## src/rtl/relay_pkg.sv

```systemverilog
// Shared constants for the single-wire relay link (transmit and receive sides).
// Holds bit timing, line levels and the transmitter state encoding.
package relay_pkg;

   localparam int   RELAY_SAMPLES_PER_BIT = 32;
   localparam int   RELAY_DATA_BITS       = 8;
   localparam logic RELAY_START_LEVEL     = 1'b1;
   localparam logic RELAY_IDLE_LEVEL      = 1'b0;

   typedef enum logic [1:0] {
      TX_IDLE  = 2'd0,
      TX_START = 2'd1,
      TX_DATA  = 2'd2
   } tx_state_e;

endpackage

```

## src/rtl/relay_fifo.sv

```systemverilog
// Small synchronous FIFO with count; read data comes straight from the storage flops.
// Pushes while full and pops while empty are dropped.
module relay_fifo #(
   parameter int WIDTH = 8,
   parameter int DEPTH = 4
) (
   input  logic                     clk,
   input  logic                     reset,
   input  logic                     push,
   input  logic [WIDTH-1:0]         wr_data,
   input  logic                     pop,
   output logic [WIDTH-1:0]         rd_data,
   output logic                     full,
   output logic                     empty,
   output logic [$clog2(DEPTH):0]   count
);

   localparam int PW = $clog2(DEPTH);
   localparam int CW = PW + 1;

   logic [WIDTH-1:0] mem_q [DEPTH];
   logic [WIDTH-1:0] mem_d [DEPTH];
   logic [PW-1:0]    wr_ptr_q, wr_ptr_d;
   logic [PW-1:0]    rd_ptr_q, rd_ptr_d;
   logic [CW-1:0]    count_q, count_d;
   logic             push_ok_s;
   logic             pop_ok_s;

   assign full      = (count_q == CW'(DEPTH));
   assign empty     = (count_q == CW'(0));
   assign count     = count_q;
   assign rd_data   = mem_q[rd_ptr_q];
   assign push_ok_s = push && !full;
   assign pop_ok_s  = pop && !empty;

   // Next-state for storage, pointers and occupancy.
   always_comb begin
      mem_d    = mem_q;
      wr_ptr_d = wr_ptr_q;
      rd_ptr_d = rd_ptr_q;
      count_d  = count_q;
      if (push_ok_s) begin
         mem_d[wr_ptr_q] = wr_data;
         wr_ptr_d        = wr_ptr_q + PW'(1);
      end else begin
         wr_ptr_d = wr_ptr_q;
      end
      if (pop_ok_s) begin
         rd_ptr_d = rd_ptr_q + PW'(1);
      end else begin
         rd_ptr_d = rd_ptr_q;
      end
      case ({push_ok_s, pop_ok_s})
         2'b10:   count_d = count_q + CW'(1);
         2'b01:   count_d = count_q - CW'(1);
         default: count_d = count_q;
      endcase
   end

   // State registers with synchronous flush.
   always_ff @(posedge clk) begin
      if (reset) begin
         for (int i = 0; i < DEPTH; i++) mem_q[i] <= '0;
         wr_ptr_q <= '0;
         rd_ptr_q <= '0;
         count_q  <= '0;
      end else begin
         mem_q    <= mem_d;
         wr_ptr_q <= wr_ptr_d;
         rd_ptr_q <= rd_ptr_d;
         count_q  <= count_d;
      end
   end

endmodule

```

## src/rtl/relay_transmit.sv

```systemverilog
// Relay link transmitter: buffers bytes and sends start bit plus MSB-first data,
// each bit held SAMPLES_PER_BIT clocks; consecutive frames are sent without a gap.
module relay_transmit
   import relay_pkg::*;
#(
   parameter int SAMPLES_PER_BIT = RELAY_SAMPLES_PER_BIT,
   parameter int DATA_BITS       = RELAY_DATA_BITS,
   parameter int FIFO_DEPTH      = 4
) (
   input  logic                 clk,
   input  logic                 reset,
   input  logic [DATA_BITS-1:0] data_in,
   input  logic                 data_valid,
   output logic                 data_ready,
   output logic                 data_out,
   output logic                 busy
);

   localparam int SCW = $clog2(SAMPLES_PER_BIT);
   localparam int BCW = $clog2(DATA_BITS + 1);
   localparam int FCW = $clog2(FIFO_DEPTH) + 1;

   tx_state_e            state_q, state_d;
   logic [SCW-1:0]       sample_cnt_q, sample_cnt_d;
   logic [BCW-1:0]       bit_cnt_q, bit_cnt_d;
   logic [DATA_BITS-1:0] shift_q, shift_d;
   logic                 data_out_q, data_out_d;
   logic                 push_s, pop_s;
   logic                 sample_last_s, bit_last_s;
   logic [DATA_BITS-1:0] fifo_rd_data_s;
   logic                 fifo_full_s, fifo_empty_s;
   logic [FCW-1:0]       fifo_count_s;

   relay_fifo #(.WIDTH(DATA_BITS), .DEPTH(FIFO_DEPTH)) u_fifo (
      .clk     (clk),
      .reset   (reset),
      .push    (push_s),
      .wr_data (data_in),
      .pop     (pop_s),
      .rd_data (fifo_rd_data_s),
      .full    (fifo_full_s),
      .empty   (fifo_empty_s),
      .count   (fifo_count_s)
   );

   assign data_ready    = !reset && !fifo_full_s;
   assign push_s        = data_valid && data_ready;
   assign busy          = (state_q != TX_IDLE) || (fifo_count_s != FCW'(0));
   assign data_out      = data_out_q;
   assign sample_last_s = (sample_cnt_q == SCW'(SAMPLES_PER_BIT - 1));
   assign bit_last_s    = (bit_cnt_q == BCW'(DATA_BITS - 1));

   // Frame sequencing; the line level is computed for the state being entered.
   always_comb begin
      state_d      = state_q;
      sample_cnt_d = sample_cnt_q;
      bit_cnt_d    = bit_cnt_q;
      shift_d      = shift_q;
      pop_s        = 1'b0;
      case (state_q)
         TX_IDLE: begin
            if (!fifo_empty_s) begin
               pop_s        = 1'b1;
               shift_d      = fifo_rd_data_s;
               bit_cnt_d    = BCW'(0);
               sample_cnt_d = SCW'(0);
               state_d      = TX_START;
            end else begin
               state_d = TX_IDLE;
            end
         end
         TX_START: begin
            if (sample_last_s) begin
               sample_cnt_d = SCW'(0);
               state_d      = TX_DATA;
            end else begin
               sample_cnt_d = sample_cnt_q + SCW'(1);
            end
         end
         TX_DATA: begin
            if (sample_last_s) begin
               sample_cnt_d = SCW'(0);
               shift_d      = {shift_q[DATA_BITS-2:0], 1'b0};
               bit_cnt_d    = bit_cnt_q + BCW'(1);
               if (bit_last_s) begin
                  bit_cnt_d = BCW'(0);
                  // Chain straight into the next start bit when more data is waiting.
                  if (!fifo_empty_s) begin
                     pop_s   = 1'b1;
                     shift_d = fifo_rd_data_s;
                     state_d = TX_START;
                  end else begin
                     state_d = TX_IDLE;
                  end
               end else begin
                  state_d = TX_DATA;
               end
            end else begin
               sample_cnt_d = sample_cnt_q + SCW'(1);
            end
         end
         default: begin
            state_d = TX_IDLE;
         end
      endcase
      case (state_d)
         TX_START: data_out_d = RELAY_START_LEVEL;
         TX_DATA:  data_out_d = shift_d[DATA_BITS-1];
         default:  data_out_d = RELAY_IDLE_LEVEL;
      endcase
   end

   // State, counters, shift register and line register.
   always_ff @(posedge clk) begin
      if (reset) begin
         state_q      <= TX_IDLE;
         sample_cnt_q <= '0;
         bit_cnt_q    <= '0;
         shift_q      <= '0;
         data_out_q   <= RELAY_IDLE_LEVEL;
      end else begin
         state_q      <= state_d;
         sample_cnt_q <= sample_cnt_d;
         bit_cnt_q    <= bit_cnt_d;
         shift_q      <= shift_d;
         data_out_q   <= data_out_d;
      end
   end

endmodule

```

## config.mk

```make
export PLATFORM = asap7
export DESIGN_NAME = relay_transmit
export DESIGN_NICKNAME = d
export VERILOG_FILES = /design/src/rtl/relay_pkg.sv /design/src/rtl/relay_fifo.sv /design/src/rtl/relay_transmit.sv
export SDC_FILE = /design/constraint.sdc
export NUM_CORES = 1
export LEC_CHECK = 0
export ABC_CLOCK_PERIOD_IN_PS = 810
export BUFFER_PORTS_ARGS = -buffer_cell BUFx2_ASAP7_75t_R
export CELL_PAD_IN_SITES_DETAIL_PLACEMENT = 0
export CELL_PAD_IN_SITES_GLOBAL_PLACEMENT = 1
export CORE_ASPECT_RATIO = 0.9
export CORE_UTILIZATION = 53
export CORNER = TC
export CTS_CLUSTER_DIAMETER = 30
export CTS_CLUSTER_SIZE = 8
export DETAILED_ROUTE_END_ITERATION = 16
export PLACE_DENSITY_LB_ADDON = 0.1
export SYNTH_ARGS = -nofsm -noshare
export SYNTH_HDL_FRONTEND = slang
export SYNTH_HIERARCHICAL = 1
export SYNTH_MINIMUM_KEEP_SIZE = 0
export SYNTH_SLANG_ARGS = --single-unit
```

## constraint.sdc

```tcl
# times in ps, capacitances in fF
create_clock -name clk -period 810 [get_ports clk]
set_input_delay 243 -clock clk [delete_from_list [all_inputs] [get_ports clk]]
set_output_delay 243 -clock clk [all_outputs]
set_load 2 [all_outputs]
```

### Yosys cells after proc, flatten, opt, wreduce, memory -nomap -nowiden

Cells that the tools add are included.

| storage, ports and cells | value |
|---|---|
| output and inout bits | 3 |
| bits in registers | 59 |
| logic and storage cells | 83 |
| input bits | 11 |

| cells by class | value |
|---|---|
| equal/unequal tests | 11 |
| reductions and logical operators | 19 |
| $add $sub $neg | 6 |
| bitwise gates (word level) | 2 |
| multiplexer cells | 29 |
| magnitude comparators | 3 |

Operators by type and width:

| kind | number |
|---|---|
| $mux 8 | 7 |
| $bwmux 32 | 1 |
| $bmux 8 s2 | 1 |
| $demux 8 s2 | 1 |
| $pmux 8 s2 | 1 |
| $mux 4 | 3 |
| $mux 5 | 2 |
| $pmux 5 s2 | 1 |
| $pmux 4 s2 | 1 |
| $reduce_bool 2->1 | 4 |
| $eq 2x1->1 const B | 3 |
| $eq 2x2->1 const B | 3 |
| $ge 3x3->1 const B | 2 |
| $mux 2 | 3 |
| $not 2->3 | 2 |
| $pmux 2 s3 | 1 |
| $pmux 3 s2 | 1 |
| $add 5x1->5 const B | 1 |
| $eq 5x5->1 const B | 1 |
| $logic_and 1x1->1 | 5 |
| $add 2x1->2 const B | 2 |
| $add 4x1->4 const B | 1 |
| $eq 4x3->1 const B | 1 |
| $mux 1 | 4 |
| other kinds (14) | 18 |

### Logic depth before layout (Yosys ltp)

Gate-level depths: netlist of run 1.

| depth | value |
|---|---|
| depth in word-level cells | 9 |
| mapped depth | 12 |

### By module

Netlist of run 1, hierarchy kept.

Modules (own cells, without submodules):

| module | area an instance (sq um) | cells an instance | instances |
|---|---|---|---|
| relay_fifo | 28.723 | 220 | 1 |
| relay_transmit | 17.744 | 146 | 1 |

### Least setup slack after synthesis of run 1

No wires, ideal clock.

| timing path | value |
|---|---|
| path kind | in2out |
| from | input port reset |
| to | output port data_ready |
| cell stages on the path | 2 |
| slack | 268.3 ps |
| data arrival time | 298.7 ps |
| required time | 567.0 ps |
| buffers on the path | 1 |
| cell sequence | BUFx2 -> NOR2x1 |

| between the ends | value |
|---|---|
| longest elaborated chain between the ends | 2 |

RTL lines:

| item | line | text |
|---|---|---|
| from (decl) | relay_transmit.sv:11 | `input logic reset,` |
| $logic_not 1->1 | relay_transmit.sv:46 | `assign data_ready = !reset && !fifo_full_s;` |
| $logic_and 1x1->1 | relay_transmit.sv:46 |  |
| to (decl) | relay_transmit.sv:14 | `output logic data_ready,` |

Every way passes these cells.

### Worst setup path after layout of run 1

Same ends and word-level chain as after synthesis.

==> results of run 1 <==
-- synth_stat cells, types with 3 or more instances --
cell	n
AOI21x1	13
AO21x1	31
NAND2x1	47
OA211x2	47
INVx1	36
AOI211x1	3
BUFx6f	8
BUFx2	14
OR3x1	24
OR4x1	3
OA21x2	16
DFFHQNx1	59
OR2x2	5
AND2x2	10
OAI21x1	9
NOR2x1	11
AND3x1	12
-- per-layer routing --
metal  vias to the layer above  routed length, um  track usage
M1                        1275                  -            -
M3                         134                366        0.144
M4                          15                 65       0.0313
M6                           0                  0            0
M2                        1715                350        0.205
M5                           0                 16       0.0213
M7                           -                  0            0
-- final cells by class --
| class | instances | area [sq um] |
|---|---|---|
| Clock buffer | 12 | 1.74 |
| Clock inverter | 4 | 0.408 |
| Fill cell | 485 | 35.8 |
| Inverter | 37 | 1.66 |
| Multi-Input combinational cell | 246 | 25.2 |
| Sequential cell | 59 | 17.2 |
| Tap cell | 64 | 1.87 |
| Timing Repair Buffer | 14 | 1.04 |
-- report_power, final --
group	switching (mW)	internal, mW
combinational	0.0113	0.0112
sequential	0.00314	0.0896
clock	0.0376	0.0438
-- cells by family after synthesis --
| group | Yosys count |
|---|---|
| and+or+nand+nor | 119 |
| AOI/OAI and AO/OA | 124 |
| DFF | 59 |
| xor gates and xnor gates | 3 |
| buffers and inverters | 61 |
-- metrics by stage --
step	power (mW)	area (sq um)	utilization	hold WS (ps)
after floorplan	0.117	46.5	-	66.8
after global placement	0.119	47.0	0.554	68.6
after detailed placement	0.119	47.0	0.554	69.6
after CTS	0.197	49.1	0.579	67.9
after global routing	0.202	49.1	0.579	69.2
final	0.197	49.1	0.579	67.5
-- final timing paths --
check | to | slack [ps] | cells after the start
max | data_ready | 200 | 3
max reg2reg | u_fifo/rd_ptr_q[1] | 387 | 9
min reg2reg | shift_q[0] | 68 | 2
min | shift_q[0] | 68 | 2
-- sequential cells by signal, indices dropped and copies added (netlist names) --
name and count:
bit_cnt_q 4, data_out 1, sample_cnt_q 5, shift_q 8, state_q 2, u_fifo/count 3, u_fifo/mem_q 32, u_fifo/rd_ptr_q 2
u_fifo/wr_ptr_q 2
-- critical path, stage by stage --
cell	delay, ps
BUFx2	59
NOR2x1	33
BUFx2	30
==> summary.md, run 1 <==
The launch point of the critical path is reset. The number of vias after detailed routing came out at 3,139. For the final RePlAce weighted congestion, the log shows 0.535. The count of buffers added on input and output ports is 13.

After the first detailed-routing iteration, the DRC count stood at 111. Standard cell core area: 84.9 sq um. Setup repair after global routing left no endpoint under its margin.

The arithmetic-cell share of the synthesized area counting full adders, half adders and majority gates is 0, and the first-pass GRT wire length is 1.35 mm. The die is 11.9 um wide. Post-CTS timing repair inserted 0 buffers for setup. The tools report the maximum clock rate as 1640 MHz.

The final layout contains 378 nets. The worst hold path belongs to the class register to register. In this run the static leakage power is 46.1 nW.

The setup-violating endpoint count in the final report is 0. Fraction of the mapped netlist area in compound gates: 0.297. The tools report the worst reg2reg path startpoint as u_fifo/count[2]. The logs give 31 for the number of different library cells in the post-synthesis netlist and 567 ps for the data required time at the worst endpoint. The global router's overall resource usage was 0.0814. For the pin with the worst max-slew slack, the measured transition is 210 ps.

The critical path is of the input port to output port type. After clock tree synthesis, the clock-pin slew on the worst setup and hold paths is 35 ps. The root buffer cell is BUFx2.

In this run, placement finished with an instance count of 420. The number of clock buffers inserted by TritonCTS was 9; the average wire length per cell after detail routing was 1.83 um. Before CTS, the worst setup slack after placement is 197 ps.

In this run, synthesis produced a sequential element count of 59. The run gives 46.5 sq um as the post-synthesis instance area. The most common cell after layout, fill and taps aside is DFFHQNx1. The floorplan has 32 rows.

The run gives 0 as the max-slew violation total from the final report. Counting every sink on the clock net gives 59. The remaining global-route overflow is 0, and the number of I/O pins is 14.

The cell taking the most area after synthesis was DFFHQNx1. In the final timing run, aggregate negative setup slack is 0 ps. The relative area change from synthesis to final layout is 5.77%, and the number of synthesis warnings is 33.

The starting utilization of the core area was 0.547; the largest fanout on the critical path was 22. The proportion of synthesized flip-flops having asynchronous set or reset is 0, and the normalized max-slew margin is 0.344. In this run the most critical hold path is launched from shift_q[0]. The dominant combinational cell family by area after synthesis is compound AO/OA/AOI/OAI gates. The chip height is 10.9 um, and the largest clock skew in the final design is 7.11 ps. The post-cts repair resize count was 0. The run finished with clean final reports. The first detailed-routing pass ran for 4 iterations. The synthesized instance count is 366, and the synthesized area per cell is 0.127 sq um.

The final count of hold timing violations is 0, and the deepest level of the CTS H-tree is 3. Number of global-route vias before repair: 2,906. Among all flip-flop cells after synthesis, the most frequent one is DFFHQNx1. The worst setup path is launched from an input port. The power density normalized to cell area came out at 4000 nW/um^2. The worst path meets setup with 200 ps of slack. The count of cells in the finished layout, fillers not included, comes to 436. The run gives 367 ps as the signal arrival time at the worst endpoint. Critical path capture point type: an output port. The total nets after synthesis is 377. The die covers 129 sq um.

0 antenna diodes ended up in the layout. Shortest clock period the worst path allows after layout: 610 ps. The tools report the number of nets with antenna violations after detailed routing as 0. The synthesized-area fraction occupied by and/or/nand/nor cells is 0.235, and the overall routed net length is 799 um.

The post-DP HPWL is 532 um. By area the synthesized netlist is led by DFFHQNx1, OA211x2, NAND2x1, AO21x1, OR3x1. The post-synthesis share of cell area spent on xor and xnor gates works out to 0.0107.

The worst-case IR drop observed on VDD is 0.00177 V. For this run, design rule violations remaining after detail routing come to 0. The share of post-route cells with drive strength above 1 works out to 0.312. TritonCTS built the clock tree.

The per-cell via count in the routed design works out to 7.20. Count of maximum capacitance violations: 0. The top cell types in the final layout, fill and taps aside, are DFFHQNx1, NAND2x1, OA211x2. The ratio of final minimum period to clock period is 0.753. The tools report the pin count of the biggest net entering global routing as 37. Maximum buffer depth of the clock tree: 2. The area share of the largest cell type after synthesis is 0.370.

The fraction of the yosys area taken by sequential cells is 0.370, and the total of hold buffers inserted after clock tree synthesis is 0. Insertion delay of the later-clocked pin in the worst-skew pair: 65 ps.
Power figures use the tool's default switching activity.
==> inputs of run 2 (changes only) <==
--- a/config.mk
+++ b/config.mk
@@ -5,12 +5,12 @@
 export SDC_FILE = /design/constraint.sdc
 export NUM_CORES = 1
 export LEC_CHECK = 0
-export ABC_CLOCK_PERIOD_IN_PS = 810
+export ABC_CLOCK_PERIOD_IN_PS = 523
 export BUFFER_PORTS_ARGS = -buffer_cell BUFx2_ASAP7_75t_R
 export CELL_PAD_IN_SITES_DETAIL_PLACEMENT = 0
 export CELL_PAD_IN_SITES_GLOBAL_PLACEMENT = 1
 export CORE_ASPECT_RATIO = 0.9
-export CORE_UTILIZATION = 53
+export CORE_UTILIZATION = 44
 export CORNER = TC
 export CTS_CLUSTER_DIAMETER = 30
 export CTS_CLUSTER_SIZE = 8
==> constraint.sdc (replaced) <==
# times in ps, capacitances in fF
create_clock -name clk -period 523 [get_ports clk]
set_input_delay 156.9 -clock clk [delete_from_list [all_inputs] [get_ports clk]]
set_output_delay 156.9 -clock clk [all_outputs]
set_load 2 [all_outputs]
==> run 2 against run 1 <==
Against the previous run: clock-buffer cell count is the same; design area grew 0.59%; critical path depth is the same; power grew 54%; cell count grew 1.8%; first-iteration DRC count shrank 40%; core utilization shrank 9.4 points; clock power grew 51%; setup slack lost 110 ps; largest power group unchanged.
==> summary.md, run 2 (synthesis results as in run 1) <==
The run finished with clean final reports. Setup repair after global routing left no endpoint under its margin. The logs give 0 ps (unchanged) for the setup TNS and 2,797 (-3.8%) for the number of global-route vias before repair. Maximum buffer depth of the clock tree: 2 (unchanged). The clock slew seen by the registers of the worst setup and hold paths was 22 ps (-13 ps); the remaining global-route overflow was 0 (unchanged). The signal arrival time at the worst endpoint was 280 ps (-87 ps); the actual slew at the worst max-slew pin was 145 ps (-64.9 ps).

The instance count after placement with tap cells included came out at 428 (+1.9%). The power density normalized to cell area came out at 6130 nW/um^2 (+53%). The number of search-and-repair iterations in the first detailed-routing pass is 3 (-1). More flip-flops sit in one register than any other, and that register is u_fifo/mem_q. The logs give 0 (unchanged) for the count of maximum capacitance violations and 0.484 (-0.0944) for the share of the core filled with cells.

The tools report the number of rows created at floorplan as 35 (+9.4%). Relative contribution of the clock network to total power: 0.408 (-0.006). The average wire length per cell after detail routing came out at 1.94 um (+5.7%).

Leaving out fill and tap cells, the most frequent cell in the layout is DFFHQNx1. The normalized max-slew margin was 0.547 (+0.203); the number of clock buffers inserted by TritonCTS was 9 (unchanged). The path class of the tightest hold or removal check is register to register. The number of vias after detailed routing was 3,204 (+2.1%); the total power after layout was 0.303 mW (+54%).

The logs give 14 (unchanged) for the number of I/O pins and 67 (-40%) for the number of DRC violations after detailed-routing iteration 0. The number of nets with antenna violations after detailed routing was 0 (unchanged). The tools report the total of hold buffers inserted after clock tree synthesis as 0 (unchanged).

For the largest clock skew in the final design, the log shows 4.19 ps (-2.91 ps). The max-slew violation total from the final report was 0 (unchanged); the insertion delay of the later-clocked pin in the worst-skew pair was 62 ps (-3 ps). The post-place setup slack was 118 ps (-79.4 ps). The worst setup path is captured at an output port.

The post-DP HPWL was 575 um (+8.1%). The clock sink count is 59 (unchanged). The starting utilization of the core area came out at 0.455 (-0.0919). The horizontal extent of the die is 12.8 um (+8.1%).

In the layout the commonest cells are DFFHQNx1, NAND2x1, OA211x2. Worst-case hold slack: 69.1 ps (+1.53 ps). The chip height was 11.7 um (+8.0%). The fraction of power spent switching nets was 0.254 (-0.0106); the area occupied by multi-input gates was 25.2 sq um (unchanged). For the final-stage net count, the log shows 380 (+0.53%). The relative area change from synthesis to final layout works out to 6.40%. For the post-cts repair resize count, the log shows 0 (unchanged). The worst setup path is launched from a register.

The number of flip-flops in the largest register was 32 (unchanged); the global router's overall resource usage was 0.0717 (-0.00973). Per-cell via count in the routed design: 7.22 (+0.23%). The register area was 17.2 sq um (unchanged). The share of post-route cells with drive strength above 1 is 0.316 (+0.00368). The run gives 102 sq um (+20%) as the standard cell core area. The run gives 444 (+1.8%) as the final cell count without fillers. Pin count of the biggest net entering global routing: 25 (-32%). The run gives 46.2 nW (+0.22%) as the leakage component of the power. The net switching component of the power was 0.0769 mW (+48%). The antenna diode count is 0 (unchanged), and the part of the total power dissipated in sequential elements is 0.476 (+0.004).

The tools report the post-CTS setup-driven buffer insertion count as 0 (unchanged). For the DRC violation count after routing, the log shows 0 (unchanged). The largest fanout on the critical path came out at 15 (-32%). The cell sitting at the root of the clock tree is a BUFx4.

The logs give 0.226 mW (+56%) for the cell-internal power and 0.117 (+0.003) for the portion of total power attributed to combinational logic. For the data required time at the worst endpoint, the log shows 366 ps (-201 ps). The final count of hold timing violations is 0 (unchanged). The overall routed net length was 860 um (+7.6%).

The tools report the total of fill cells in the finished design as 575 (+19%). The final RePlAce weighted congestion is 0.534 (-0.26%), and the final standard cell area without fillers is 49.4 sq um (+0.59%). Final critical-path setup slack: 85.8 ps (-114 ps). Deepest level of the CTS H-tree: 3 (unchanged).

The floorplan die area came out at 151 sq um (+17%). By startpoint and endpoint, the worst setup path is classified as register to output port. The shortest clock period the worst path allows after layout was 437 ps. The maximum clock rate is 2290 MHz. In the final layout, the registers with the most flip-flops are u_fifo/mem_q (32), shift_q (8), sample_cnt_q (5).

The first-pass GRT wire length is 1.37 mm (+1.1%). The largest voltage drop on the vdd net was 0.00629 V (+260%). The ratio of final minimum period to clock period was 0.836; the setup-violating endpoint count in the final report was 0 (unchanged).

The total of buffers placed on input and output ports is 13 (unchanged). TritonCTS built the clock tree. The tools report the placed instance area as 47.4 sq um (+0.74%).
run 2: per-layer routing:
layer,wire length (um),vias up,global-route usage
M1,-,1279,-
M2,412,1797,0.185
M3,379,114,0.124
M4,54,14,0.0253
M5,15,0,0.0183
M6,0,0,0
M7,0,-,0
run 2: final cells by class:
type | count | area share
flip-flops and latches | 59 | 0.348
multi-input cells | 246 | 0.510
clock buffers | 12 | 0.0357
well taps | 70 | 0.0413
repair buffers | 16 | 0.0245
clock inverters | 4 | 0.00649
inverters | 37 | 0.0336
run 2: critical path, stage by stage, from the launching register on:
cell and delay (ps):
DFFHQNx1 107, NAND2x1 40, OR4x1 44, BUFx2 23
run 2: path summary, 6_finish.rpt:
check                       start                  to  slack (ps)  cells past startpoint
setup / recovery       state_q[1]                busy          86                      3
hold / removal         shift_q[0]          shift_q[0]          69                      2
setup reg to reg  u_fifo/count[2]  u_fifo/rd_ptr_q[1]         115                      9
hold reg to reg        shift_q[0]          shift_q[0]          69                      2
run 2: power by group through the flow:
stage,Sequential (mW),Clock [mW],Combinational [mW]
floorplan,0.147,0,0.0335
global placement,0.150,0,0.0353
detailed placement,0.150,0,0.0354
CTS,0.144,0.125,0.0355
global route,0.144,0.130,0.0373
finish,0.144,0.123,0.0354
==> inputs of run 3 (changes only) <==
--- a/config.mk
+++ b/config.mk
@@ -5,7 +5,7 @@
 export SDC_FILE = /design/constraint.sdc
 export NUM_CORES = 1
 export LEC_CHECK = 0
-export ABC_CLOCK_PERIOD_IN_PS = 523
+export ABC_CLOCK_PERIOD_IN_PS = 368
 export BUFFER_PORTS_ARGS = -buffer_cell BUFx2_ASAP7_75t_R
 export CELL_PAD_IN_SITES_DETAIL_PLACEMENT = 0
 export CELL_PAD_IN_SITES_GLOBAL_PLACEMENT = 1
==> constraint.sdc (replaced) <==
# times in ps, capacitances in fF
create_clock -name clk -period 368 [get_ports clk]
set_input_delay 110.4 -clock clk [delete_from_list [all_inputs] [get_ports clk]]
set_output_delay 110.4 -clock clk [all_outputs]
set_load 2 [all_outputs]
==> run 3 against run 2 <==
Against the previous run: wire length rose by 0.47%; via count shrank 0.37%; clock power up 24%; combinational power rose by 52%; clock skew is 0.82 ps lower; cell count rose by 2.7%; power up 35%; clock-buffer cell count rose by 4; sequential share of layout area decreased by 0.52 points; die area unchanged; sequential power increased by 42%; critical path type unchanged; critical endpoint unchanged; largest cell class unchanged; highest routed layer unchanged.
==> summary.md, run 3 (synthesis results as in run 1) <==
The run finished with clean final reports. The worst setup path is captured at an output port. The largest clock skew in the final design was 3.38 ps (-0.816 ps). The floorplan die area came out at 151 sq um (unchanged). The setup TNS was 0 ps (unchanged); the number of flip-flops in the largest register was 32 (unchanged).

The tools report the largest voltage drop on the vdd net as 0.00397 V (-37%). The actual slew at the worst max-slew pin came out at 134 ps (-10.5 ps). Cell at the slowest stage of the critical path: DFFHQNx1. The post-place setup slack was 40.4 ps (-77.7 ps). The M3 track utilization from global routing was 0.133 (+0.00963). The largest registers in the layout are u_fifo/mem_q (32), shift_q (8), sample_cnt_q (5).

The remaining global-route overflow was 0 (unchanged); the count of maximum capacitance violations was 0 (unchanged). M2 demand-to-capacity share in global routing: 0.184 (-0.000916). The insertion delay of the later-clocked pin in the worst-skew pair is 61 ps (about the same).

The starting utilization of the core area is 0.455 (unchanged), and the maximum buffer depth of the clock tree is 2 (unchanged). The post-DP HPWL is 592 um (+2.9%), and the post-cts repair resize count is 0 (unchanged). Walking the worst path, the cells encountered are NAND2x1, OR4x1, BUFx2.

The DRC violation count after routing was 0 (unchanged). The average wire length per cell after detail routing was 1.89 um (-2.2%); the final RePlAce weighted congestion was 0.532 (-0.39%). The run gives 50.2 sq um (+1.5%) as the final standard cell area without fillers.

The run gives 2,925 (+4.6%) as the number of global-route vias before repair. The total of fill cells in the finished design came out at 576 (+0.17%). The setup-violating endpoint count in the final report is 0 (unchanged). The per-cell via count in the routed design was 7.00 (-3.0%); the max-slew violation total from the final report was 0 (unchanged). The number of vias after detailed routing is 3,192 (-0.37%), and the worst-case hold slack is 69.4 ps (+0.337 ps). The tools report the share of the core filled with cells as 0.492 (+0.00728). The data required time at the worst endpoint was 258 ps (-109 ps); the maximum clock rate was 2900 MHz. The final cell count without fillers was 456 (+2.7%).

The logs give 0.0741 (+0.00238) for the global router's overall resource usage and 14 (unchanged) for the number of I/O pins. TritonCTS built the clock tree. The tools report the root buffer cell as BUFx4.

The register area is 17.2 sq um (unchanged), and the largest fanout on the critical path is 8 (-7). On the critical path the largest part of the delay comes from flip-flops. The antenna diode count was 0 (unchanged); the horizontal extent of the die was 12.8 um (unchanged). The number of nets with antenna violations after detailed routing came out at 0 (unchanged).

Setup repair after global routing left no endpoint under its margin. The number of rows created at floorplan was 35 (unchanged). Number of clock buffers inserted by TritonCTS: 9 (unchanged). The total of buffers placed on input and output ports was 13 (unchanged); the total of hold buffers inserted after clock tree synthesis was 0 (unchanged). The run gives 0.580 (+0.0328) as the normalized max-slew margin.

The chip height was 11.7 um (unchanged). The worst setup path is launched from a register. Most common cell after layout, fill and taps aside: DFFHQNx1. The ratio of final minimum period to clock period came out at 0.938. The total power after layout is 0.409 mW (+35%).

The run gives 440 (+2.8%) as the instance count after placement with tap cells included. The standard cell core area is 102 sq um (unchanged). Ranked by flip-flop count, first place goes to u_fifo/mem_q. For the leakage component of the power, the log shows 47.8 nW (+3.5%).

From synthesis to final layout, the design area changed by 8.00%. The power density normalized to cell area was 8150 nW/um^2 (+33%). For the overall routed net length, the log shows 864 um (+0.47%). The run gives 59 (unchanged) as the clock sink count. The run gives 235 ps (-45 ps) as the signal arrival time at the worst endpoint.

For the deepest level of the CTS H-tree, the log shows 3 (unchanged). Peak per-stage delay on the critical path: 79 ps (-27 ps). The number of search-and-repair iterations in the first detailed-routing pass came out at 6 (+3). The final-stage net count is 392 (+3.2%), and the M4 track utilization from global routing is 0.0238 (-0.00158).

The clock slew seen by the registers of the worst setup and hold paths was 19 ps (-3 ps). Class of the most critical hold timing path: register to register. The post-CTS setup-driven buffer insertion count was 0 (unchanged).

The most used routing layer in global routing is M2. The worst path needs 345 ps of the cycle, external delays included. The run gives 1.42 mm (+4.0%) as the first-pass GRT wire length. The placed instance area was 48.4 sq um (+2.2%).

The share of post-route cells with drive strength above 1 came out at 0.337 (+0.0213). The critical setup path kind is register to output port. For the area occupied by multi-input gates, the log shows 25.2 sq um (unchanged). For the final count of hold timing violations, the log shows 0 (unchanged).

The final critical-path setup slack was 22.7 ps (-63.1 ps); the pin count of the biggest net entering global routing was 37 (+48%). The number of buffers and inverters on the critical path was 1 (unchanged). The tools report the number of DRC violations after detailed-routing iteration 0 as 88 (+31%).

The top cell types in the final layout, fill and taps aside, are DFFHQNx1, NAND2x1, OA211x2.
==> run 3: changes by cell type in the layout (fill, tap and decap cells not counted) <==
cell,before,now
INVx3,3,0
INVx5,1,0
BUFx24,1,0
BUFx2,13,16
BUFx4f,0,2
BUFx3,3,15
==> run 3: report_power, final <==
group	internal, mW	total (mW)	switching [mW]
Clock	0.0841	0.152	0.0674
Sequential	0.198	0.204	0.00531
Combinational	0.0266	0.0539	0.0273
==> run 3: worst paths after layout <==
check,start,to,slack (ps),cells after the start
max,state_q[0],busy,23,3
min,shift_q[0],shift_q[0],69,2
max reg2reg,sample_cnt_q[4],u_fifo/rd_ptr_q[1],46,8
min reg2reg,shift_q[0],shift_q[0],69,2
==> run 3: tightest hold or removal path, delay by kind of cell (launching register included) <==
kind,cells,cell delay (ps)
flip-flops,1,55
AO/OA/AOI/OAI,2,30
==> run 3: final cells by class <==
| class | instances | share of cell area |
|---|---|---|
| tap | 70 | 0.0407 |
| timing repair buffer | 28 | 0.0450 |
| inverter | 37 | 0.0331 |
| sequential | 59 | 0.343 |
| multi-input combinational | 246 | 0.503 |
| clock buffer | 16 | 0.0354 |
==> run 3: layer usage <==
metal / up-vias / wire, um / part of all wire
M6: 0 / 0 / 0
M2: 1764 / 399 / 0.46
M5: 0 / 17 / 0.020
M1: 1303 / - / -
M4: 15 / 51 / 0.059
M7: - / 0 / 0
M3: 110 / 396 / 0.46
